### src/rtl/radarpim_reset_sequencer.sv
// Sequenced core/peripheral reset release behind the system PLL.
// Qualifies lock, releases core then peripherals, and handles warm resets and lock-loss counting.
module radarpim_reset_sequencer #(
   parameter int SYNC_STAGES        = 2,
   parameter int LOCK_STABLE_CYCLES = 1024,
   parameter int CORE_TO_PERI_DELAY = 16,
   parameter int SW_RESET_CYCLES    = 64,
   parameter int CNT_WIDTH          = 16
) (
   input  logic       clk,
   input  logic       rst,
   input  logic       pll_locked,
   input  logic       sw_reset_req,
   output logic       rstnn_core,
   output logic       rstnn_peri,
   output logic       system_ready,
   output logic [7:0] lock_loss_count,
   output logic [2:0] seq_state
);

   typedef enum logic [2:0] {
      WAIT_LOCK = 3'd0,
      STABLE    = 3'd1,
      CORE_RUN  = 3'd2,
      RUN       = 3'd3,
      SW_RESET  = 3'd4
   } state_t;

   localparam logic [CNT_WIDTH-1:0] LOCK_LAST = CNT_WIDTH'(LOCK_STABLE_CYCLES - 1);
   localparam logic [CNT_WIDTH-1:0] PERI_LAST = CNT_WIDTH'(CORE_TO_PERI_DELAY - 1);
   localparam logic [CNT_WIDTH-1:0] SW_LAST   = CNT_WIDTH'(SW_RESET_CYCLES - 1);

   state_t                 state, state_nxt;
   logic [CNT_WIDTH-1:0]   cnt, cnt_nxt;
   logic [SYNC_STAGES-1:0] sync_q;
   logic                   locked_sync;
   logic                   locked_q;

   assign locked_sync = sync_q[SYNC_STAGES-1];
   assign seq_state   = state;

   always_ff @(posedge clk) begin
      if (rst) sync_q <= '0;
      else     sync_q <= {sync_q[SYNC_STAGES-2:0], pll_locked};
   end

   // Lock loss dominates everything; sw request beats terminal count in CORE_RUN.
   always_comb begin
      state_nxt = state;
      cnt_nxt   = '0;
      case (state)
         WAIT_LOCK: if (locked_sync) state_nxt = STABLE;
         STABLE: begin
            if (!locked_sync)          state_nxt = WAIT_LOCK;
            else if (cnt == LOCK_LAST) state_nxt = CORE_RUN;
            else                       cnt_nxt   = cnt + 1'b1;
         end
         CORE_RUN: begin
            if (!locked_sync)          state_nxt = WAIT_LOCK;
            else if (sw_reset_req)     state_nxt = SW_RESET;
            else if (cnt == PERI_LAST) state_nxt = RUN;
            else                       cnt_nxt   = cnt + 1'b1;
         end
         RUN: begin
            if (!locked_sync)      state_nxt = WAIT_LOCK;
            else if (sw_reset_req) state_nxt = SW_RESET;
         end
         SW_RESET: begin
            if (!locked_sync)        state_nxt = WAIT_LOCK;
            else if (cnt == SW_LAST) state_nxt = CORE_RUN;
            else                     cnt_nxt   = cnt + 1'b1;
         end
         default: state_nxt = WAIT_LOCK;
      endcase
   end

   // Outputs decode the next state so they change on the same edge as the state.
   always_ff @(posedge clk) begin
      if (rst) begin
         state           <= WAIT_LOCK;
         cnt             <= '0;
         locked_q        <= 1'b0;
         lock_loss_count <= 8'd0;
         rstnn_core      <= 1'b0;
         rstnn_peri      <= 1'b0;
         system_ready    <= 1'b0;
      end else begin
         state        <= state_nxt;
         cnt          <= cnt_nxt;
         locked_q     <= locked_sync;
         rstnn_core   <= (state_nxt == CORE_RUN) || (state_nxt == RUN);
         rstnn_peri   <= (state_nxt == RUN);
         system_ready <= (state_nxt == RUN);
         if (locked_q && !locked_sync && (lock_loss_count != 8'hFF))
            lock_loss_count <= lock_loss_count + 8'd1;
      end
   end

endmodule

### config.mk
export PLATFORM = asap7
export DESIGN_NAME = radarpim_reset_sequencer
export DESIGN_NICKNAME = d
export VERILOG_FILES = /design/src/rtl/radarpim_reset_sequencer.sv
export SDC_FILE = /design/constraint.sdc
export NUM_CORES = 1
export LEC_CHECK = 0
export ABC_AREA = 1
export ABC_CLOCK_PERIOD_IN_PS = 350
export BUFFER_PORTS_ARGS = -buffer_cell BUFx2_ASAP7_75t_R
export CELL_PAD_IN_SITES_DETAIL_PLACEMENT = 1
export CELL_PAD_IN_SITES_GLOBAL_PLACEMENT = 2
export CORE_MARGIN = 1
export CORE_UTILIZATION = 38
export CORNER = TC
export DETAILED_ROUTE_END_ITERATION = 12
export PLACE_DENSITY = 0.76
export SYNTH_ARGS = -nofsm -noshare
export SYNTH_HDL_FRONTEND = slang
export SYNTH_SLANG_ARGS = --single-unit
export TNS_END_PERCENT = 10
### constraint.sdc
# times in ps, capacitances in fF
create_clock -name clk -period 350 [get_ports clk]
set_input_delay 70 -clock clk [delete_from_list [all_inputs] [get_ports clk]]
set_output_delay 70 -clock clk [all_outputs]
set_load 2 [all_outputs]
* Yosys cells after proc, flatten, opt, wreduce, memory -nomap -nowiden *
Cells that the tools add are included.

operators by class
  order comparisons = 0
  shift-type cells = 0
  mux-type cells = 19
  reduce and logical (&&, ||, !) cells = 5
  equality and inequality tests = 10
  multipliers = 0
  bitwise logic cells = 0
  divide/modulo/power cells = 0
  $add $sub $neg = 2

operators with widths
  kind                   count
  $mux 16                7
  $pmux 16 s3            1
  $mux 3                 10
  $add 16x1->16 const B  1
  $eq 16x10->1 const B   1
  $eq 16x4->1 const B    1
  $eq 16x6->1 const B    1
  $pmux 3 s5             1
  $eq 3x2->1 const B     4
  $add 8x1->8 const B    1
  $ne 8x8->1 const B     1
  $eq 3x1->1 const B     1
  $eq 3x3->1 const B     1
  $logic_not 3->1        1
  $logic_and 1x1->1      2
  $logic_not 1->1        1
  $logic_or 1x1->1       1

storage, ports and cells
  bits in registers = 32
  output and inout port bits = 14
  logic and storage cells = 43
  memory bits (writable) = 0
  bits in latches = 0
  memories = 0
  ROM bits = 0
  bits of input ports = 4

* Depth between registers and ports, before layout *
Gate-level depths: netlist (run 1).

  depth after elaboration = 7
  mapped depth = 8
  depth with buffers taken out = 8

* Least setup slack after synthesis (run 1) *
OpenSTA, ideal clock, no wires.

  path type = reg-to-reg
  start = register state[0], in the netlist seq_state[0]
  end = register cnt[15]
  data arrival time = 250.7 ps
  data required time = 331.6 ps
  period minus slack after synthesis = 269.1 ps
  slack = 80.9 ps
  stages on the path, launching flop included = 8
  library setup time = 18.4 ps
  path buffers = 0
  cells stage by stage = DFFHQNx1 > INVx6 > AND3x4 > NOR2x2 > AOI21x1 > NAND2x2 > AOI21x1 > OA21x2

between the ends
  cells in the longest elaborated chain, start to end = 2
  elaborated cells on any way between the ends = 4
  classes of those cells = eq/ne (3); mux (1)

RTL lines
  element                             RTL line  source
  start, declared                     33        state_t state, state_nxt;
  start signal, assigned              88        state <= state_nxt;
  $eq 3x3->1 (tied with other cells)  51        case (state)
  $pmux 16 s3 (*)                     51
  end signal, assigned                89        cnt <= cnt_nxt;
  end, declared                       34        logic [CNT_WIDTH-1:0] cnt, cnt_nxt;

Every way passes the cells marked *; elsewhere a longest branch is shown, timed or not.
A chain may end at the register's enable or synchronous reset.

* Worst setup path in the final report (run 1) *
Same ends and word-level chain as after synthesis.

==> qor.yml, run 1 <==
timing:
  final-max-slew-violation-count: 0
  timing.clock.skew_ps: 3.831
  tightest_slew_ps: 93.34
  maxClockFrequency_mhz: 3469
  timing.hold.ws_ps: 36.56
  grt_setup_unrepaired: "no"
  final_setup_viols: 0
  min_period_over_period: 0.8236
  final.min_clock_period_ps: 288.3
  hold_violations: 0
  max_slew_margin: 0.7083
  fin_setup_tns_ps: 0
detailed_routing:
  vias_per_cell: 5.722
  final_antenna_net_count: 0
  route.detailed.drc: 0
  m2_layer_wirelength_in_the_final_routing_um: 202
  detailroute.wirelength.m3_um: 201
  routed-via-count: 1625
  dr_wl_m4_um: 21
  post_drt_wl_per_cell_um: 1.549
  firstDrtPassIters: 3
  initialDrtViolationCount: 22
  routed_wirelength_um: 440
cells_and_area:
  area_growth_pct: 13.13
  layout-drive-gt1-share: 0.2699
  mostFrequentLayoutCell: "DFFHQNx1_ASAP7_75t_R"
  mostFrequentLayoutCells: "DFFHQNx1_ASAP7_75t_R (31), INVx1_ASAP7_75t_R (28), NOR2x1_ASAP7_75t_R (26)"
  antennaDiodeCount: 0
  finalNetCount: 230
  finish.utilization: 0.4515
  final.fill_count: 429
place:
  detailed_place_hpwl_um: 358.1
  gpl.final_weighted_congestion: 0.5563
  port_buf_inserts: 17
yosys:
  synthesis.nets: 209
  synth_top_flop_cell: "DFFHQNx1_ASAP7_75t_R"
  ys_ff_latch: 31
  postSynthAreaPerCell_um2: 0.1235
  post_synth_main_area_contributors: "DFFHQNx1_ASAP7_75t_R (36%), NOR2x1_ASAP7_75t_R (9.0%), NAND2x1_ASAP7_75t_R (8.6%)"
  synthArstFlopShare: 0
  synth_cells: 205
  synth.yosys.warnings: 1
  synth.lib_cells_used.distinct: 26
  synth.yosys.seq_area_share: 0.3571
  synthDominantCellAreaShare: 0.3571
  synth_area_leader_cell: "DFFHQNx1_ASAP7_75t_R"
  post_synth_instance_area_um2: 25.31
die:
  placeableCoreArea_um2: 63.42
  die_height_um: 10.16
  top_level_ports: 18
  design.die.area_um2: 103.2
  start_util: 0.3991
  floorplan.rows: 29
  die_span_in_x_um: 10.16
worst_setup_path:
  start_kind: "register"
  endpoint_kind: "register"
  timing.critical_path.cells: "INVx6 -> AND3x4 -> NOR2x2 -> AOI21x1 -> NAND2x2 -> AOI21x1 -> OA21x2"
  worstRegToRegCells: 7
  rr_startpoint: "seq_state[0]$_SDFF_PP0_"
  timing.critical_path.max_delay_family: "compound AO/OA/AOI/OAI gates"
  cpPeakStageDelay_ps: 81
  worst-r2r-setup-slack_ps: 62
  critical-path-slowest-cell: "DFFHQNx1_ASAP7_75t_R"
  arrival_ps: 326
  rr_endpoint: "cnt[15]$_SDFF_PP0_"
  critical_path.n_buffers_inverters: 1
  worst-setup-path-type: "reg -> reg"
  required_ps: 388
  timing.critical_path.fanout_max: 10
  worst_path_most_repeated_cell: "AOI21x1_ASAP7_75t_R"
worst_hold_path:
  worstHoldPathCells: 2
  min_delay_worst_endpoint: "sync_q[0]$_SDFF_PP0_"
  holdCritStartpoint: "pll_locked"
  class_of_the_tightest_hold_or_removal_check: "in -> reg"
power:
  cell_leakage_power_nw: 25.61
  power_density_nw_per_um2: 6203
  seqPwrFrac: 0.593
  power.share.switching: 0.2182
  switchingPower_mw: 0.03876
  power_frac_comb: 0.038
  internal_power_mw: 0.1388
  vdd.ir_drop.worst_v: 0.001568
  power_frac_clock: 0.369
clocking:
  cts_hold_buf: 0
  clkLatencyLatePin_ps: 49
  clock_path_buffers: 2
  tritoncts.num_buffers: 5
  resize_count_post_cts: 0
  cts.htree.levels: 2
  tritoncts: "built"
  post_cts_repair_timing_setup_buffer_count: 0
  root_buffer: "BUFx2_ASAP7_75t_R"
  clock_sink_count: 31
  clk_pin_slew_worst_paths_ps: 29
grt:
  gr-usage-all-layers: 0.05869
  grt_overflow_total: 0
  grt_max_degree: 11
  grt_pass1_wl_um: 756
  vias_in_the_first_global_route: 1681
outcome:
  status: "finished clean"
job:
  max_cap_violations: 0
[layout make-up]
class | count | area (um2) | share of cell area
sequential | 31 | 9.040 | 0.3157
timing repair buffer | 17 | 1.239 | 0.04328
clock buffer | 7 | 0.6853 | 0.02393
inverter | 34 | 1.648 | 0.05754
tap | 58 | 1.691 | 0.05906
multi-input combinational | 137 | 14.33 | 0.5005
[cells by family after synthesis]
logic type,share of synthesized area
AO/OA/AOI/OAI,0.1348
XOR/XNOR,0.03802
buffers and inverters,0.07661
flip-flops,0.3571
AND/OR/NAND/NOR,0.3934
[cells in the mapped netlist (3+ instances only)]
library cell,number
AND2x2_ASAP7_75t_R,7
NOR3x1_ASAP7_75t_R,5
AOI21x1_ASAP7_75t_R,10
NOR2x1_ASAP7_75t_R,26
AND4x2_ASAP7_75t_R,4
OAI21x1_ASAP7_75t_R,10
AO21x1_ASAP7_75t_R,3
INVx2_ASAP7_75t_R,4
XOR2x2_ASAP7_75t_R,4
DFFHQNx1_ASAP7_75t_R,31
AND3x1_ASAP7_75t_R,9
OR3x1_ASAP7_75t_R,12
INVx1_ASAP7_75t_R,28
NAND2x1_ASAP7_75t_R,25
NAND3x1_ASAP7_75t_R,3
OA21x2_ASAP7_75t_R,8
[power groups by stage]
| stage | Clock, mW | Sequential, mW | Combinational [mW] |
|---|---|---|---|
| 6_report | 0.0656 | 0.105 | 0.00670 |
| 3_5_place_dp | 0 | 0.110 | 0.00681 |
| 5_1_grt | 0.0700 | 0.105 | 0.00714 |
| 2_1_floorplan | 0 | 0.110 | 0.00578 |
| 3_3_place_gp | 0 | 0.110 | 0.00665 |
| 4_1_cts | 0.0680 | 0.105 | 0.00681 |
[worst max-delay path by stage]
stage | startpoint | to | slack [ps] | cells past startpoint
6_report | seq_state[0]$_SDFF_PP0_ | cnt[15]$_SDFF_PP0_ | 62 | 7
5_1_grt | seq_state[0]$_SDFF_PP0_ | cnt[15]$_SDFF_PP0_ | 50 | 7
4_1_cts | seq_state[0]$_SDFF_PP0_ | cnt[15]$_SDFF_PP0_ | 61 | 7
3_5_place_dp | rst | cnt[15]$_SDFF_PP0_ | 56 | 7
3_3_place_gp | rst | cnt[15]$_SDFF_PP0_ | 61 | 7
2_1_floorplan | seq_state[0]$_SDFF_PP0_ | cnt[15]$_SDFF_PP0_ | 81 | 7
[layer usage]
| layer | up-vias | track usage | part of all wire |
|---|---|---|---|
| M3 | 41 | 0.1080 | 0.46 |
| M6 | 0 | 0 | 0 |
| M1 | 694 | - | - |
| M7 | - | 0 | 0 |
| M4 | 14 | 0.01974 | 0.048 |
| M2 | 876 | 0.1385 | 0.46 |
| M5 | 0 | 0.02141 | 0.032 |
[state kept, by name, summed over array words and instances (netlist names)]
register and cells:
rstnn_core 1, cnt 16, system_ready 1, lock_loss_count 8, sync_q 2, seq_state 2
locked_q 1
[per-stage QoR]
stage | total power [mW] | std cells | cell area, um2 | setup WS [ps]
6_report | 0.1776 | 284 | 28.64 | 61.74
5_1_grt | 0.1825 | 284 | 28.64 | 49.88
4_1_cts | 0.1801 | 284 | 28.64 | 61.34
3_5_place_dp | 0.1167 | 277 | 27.95 | 56.22
3_3_place_gp | 0.1166 | 277 | 27.95 | 61.23
2_1_floorplan | 0.1156 | 205 | 25.31 | 80.89
[worst reg2reg max path, stage by stage, from the launching register on]
cell,delay [ps]
DFFHQNx1_ASAP7_75t_R,81
INVx6_ASAP7_75t_R,20
AND3x4_ASAP7_75t_R,34
NOR2x2_ASAP7_75t_R,15
AOI21x1_ASAP7_75t_R,48
NAND2x2_ASAP7_75t_R,36
AOI21x1_ASAP7_75t_R,20
OA21x2_ASAP7_75t_R,23
Power figures use the tool's default switching activity.
==> inputs of run 2 (changes only) <==
ABC_CLOCK_PERIOD_IN_PS = 300   (was 350)
clock period = 300 ps   (was 350 ps; I/O delays follow)
==> qor.yml, run 2 (synthesis gave the netlist of run 1 again) <==
timing:
  min_period_over_period: 0.9163
  hold_violations: 0
  maxClockFrequency_mhz: 3638
  grt_setup_unrepaired: "no"
  final-max-slew-violation-count: 0
  fin_setup_tns_ps: 0
  final.min_clock_period_ps: 274.9
  tightest_slew_ps: 69.05
  final_setup_viols: 0
  max_slew_margin: 0.7842
  timing.hold.ws_ps: 20.36
  timing.clock.skew_ps: 4.165
worst_setup_path:
  worst-r2r-setup-slack_ps: 25
  rr_endpoint: "cnt[13]$_SDFF_PP0_"
  start_kind: "register"
  endpoint_kind: "register"
  worstRegToRegCells: 7
  timing.critical_path.fanout_max: 6
  crit_path_launch: "seq_state[0]$_SDFF_PP0_"
  capturing_instance_or_port_of_the_critical_path: "cnt[13]$_SDFF_PP0_"
  worst-setup-path-type: "reg -> reg"
  rr_startpoint: "seq_state[0]$_SDFF_PP0_"
  arrival_ps: 314
  required_ps: 339
power:
  cell_leakage_power_nw: 26.51
  vdd.ir_drop.worst_v: 0.001520
  total_power_mw: 0.2091
  switchingPower_mw: 0.04638
  power.share.switching: 0.2218
  internal_power_mw: 0.1627
  seqPwrFrac: 0.587
  power_density_nw_per_um2: 7186
  power_frac_comb: 0.040
  power_frac_clock: 0.373
cells_and_area:
  layout-drive-gt1-share: 0.2888
  mostFrequentLayoutCells: "DFFHQNx1_ASAP7_75t_R (31), INVx1_ASAP7_75t_R (28), NOR2x1_ASAP7_75t_R (26)"
  area_growth_pct: 14.98
  largest_reg_flops: 16
  layout.cell_area.non_filler_um2: 29.10
  antennaDiodeCount: 0
  finish.utilization: 0.4589
  leading_registers_by_flop_count: "cnt: 16 flops, lock_loss_count: 8 flops"
  mostFrequentLayoutCell: "DFFHQNx1_ASAP7_75t_R"
  top_register: "cnt"
  finalNetCount: 235
die:
  die_height_um: 10.16
  floorplan.rows: 29
  start_util: 0.3991
  die_span_in_x_um: 10.16
  top_level_ports: 18
  placeableCoreArea_um2: 63.42
  design.die.area_um2: 103.2
detailed_routing:
  initialDrtViolationCount: 16
  firstDrtPassIters: 4
  vias_per_cell: 5.700
  routed_wirelength_um: 436
  final_antenna_net_count: 0
  routed-via-count: 1653
  route.detailed.drc: 0
  post_drt_wl_per_cell_um: 1.503
clocking:
  root_buffer: "BUFx2_ASAP7_75t_R"
  clock_path_buffers: 2
  resize_count_post_cts: 0
  tritoncts.num_buffers: 5
  cts_hold_buf: 0
  clkLatencyLatePin_ps: 50
  clock_sink_count: 31
  post_cts_repair_timing_setup_buffer_count: 0
  tritoncts: "built"
  clk_pin_slew_worst_paths_ps: 29
  cts.htree.levels: 2
place:
  gpl.final_weighted_congestion: 0.5450
  detailed_place_hpwl_um: 366
  placedInstanceArea_um2: 28.39
  port_buf_inserts: 17
worst_hold_path:
  worstHoldPathCells: 2
  class_of_the_tightest_hold_or_removal_check: "in -> reg"
job:
  max_cap_violations: 0
grt:
  grt_overflow_total: 0
  vias_in_the_first_global_route: 1735
  gr-usage-all-layers: 0.05759
  grt_pass1_wl_um: 748
  grt_max_degree: 10
outcome:
  status: "finished clean"
[run 2: final cells by class]
cell class	count	area, um2
Timing Repair Buffer	22	1.677
Multi-Input combinational cell	137	14.33
Sequential cell	31	9.040
Clock buffer	8	0.7144
Tap cell	58	1.691
Inverter	34	1.648
Fill cell	444	34.32
[run 2: per-stage QoR]
step	instances	setup slack (ps)
2_1_floorplan	205	30.89
3_5_place_dp	282	27.06
3_3_place_gp	282	32.43
4_1_cts	290	25.44
5_1_grt	290	15.07
6_report	290	25.10
[run 2: metal layers]
| layer | wire length, um | vias to the layer above | GRT usage |
|---|---|---|---|
| M7 | 0 | - | 0 |
| M3 | 212 | 47 | 0.1146 |
| M5 | 15 | 0 | 0.02225 |
| M2 | 189 | 884 | 0.1241 |
| M6 | 0 | 0 | 0 |
| M1 | - | 705 | - |
| M4 | 19 | 17 | 0.01974 |
[run 2: worst min-delay path by stage]
stage	startpoint	endpoint	slack, ps
final	rst	locked_q$_SDFF_PP0_	20
after CTS	rst	locked_q$_SDFF_PP0_	19
after global placement	sync_q[0]$_SDFF_PP0_	sync_q[1]$_SDFF_PP0_	49
after floorplan	sync_q[0]$_SDFF_PP0_	sync_q[1]$_SDFF_PP0_	48
after global routing	rst	locked_q$_SDFF_PP0_	16
after detailed placement	sync_q[0]$_SDFF_PP0_	sync_q[1]$_SDFF_PP0_	50
[run 2: power groups by stage]
stage | clock [mW] | combinational (mW) | sequential, mW
3_3_place_gp | 0 | 0.00827 | 0.128
5_1_grt | 0.0842 | 0.00879 | 0.123
4_1_cts | 0.0801 | 0.00841 | 0.123
3_5_place_dp | 0 | 0.00840 | 0.128
6_report | 0.0780 | 0.00832 | 0.123
2_1_floorplan | 0 | 0.00674 | 0.128
[run 2: critical path, stage by stage (launching register included)]
cell and delay (ps):
DFFHQNx1_ASAP7_75t_R 81, INVx6_ASAP7_75t_R 19, AND3x4_ASAP7_75t_R 33, NOR2x2_ASAP7_75t_R 15
AOI21x1_ASAP7_75t_R 33, BUFx3_ASAP7_75t_R 33, AND3x1_ASAP7_75t_R 26, AND2x2_ASAP7_75t_R 20
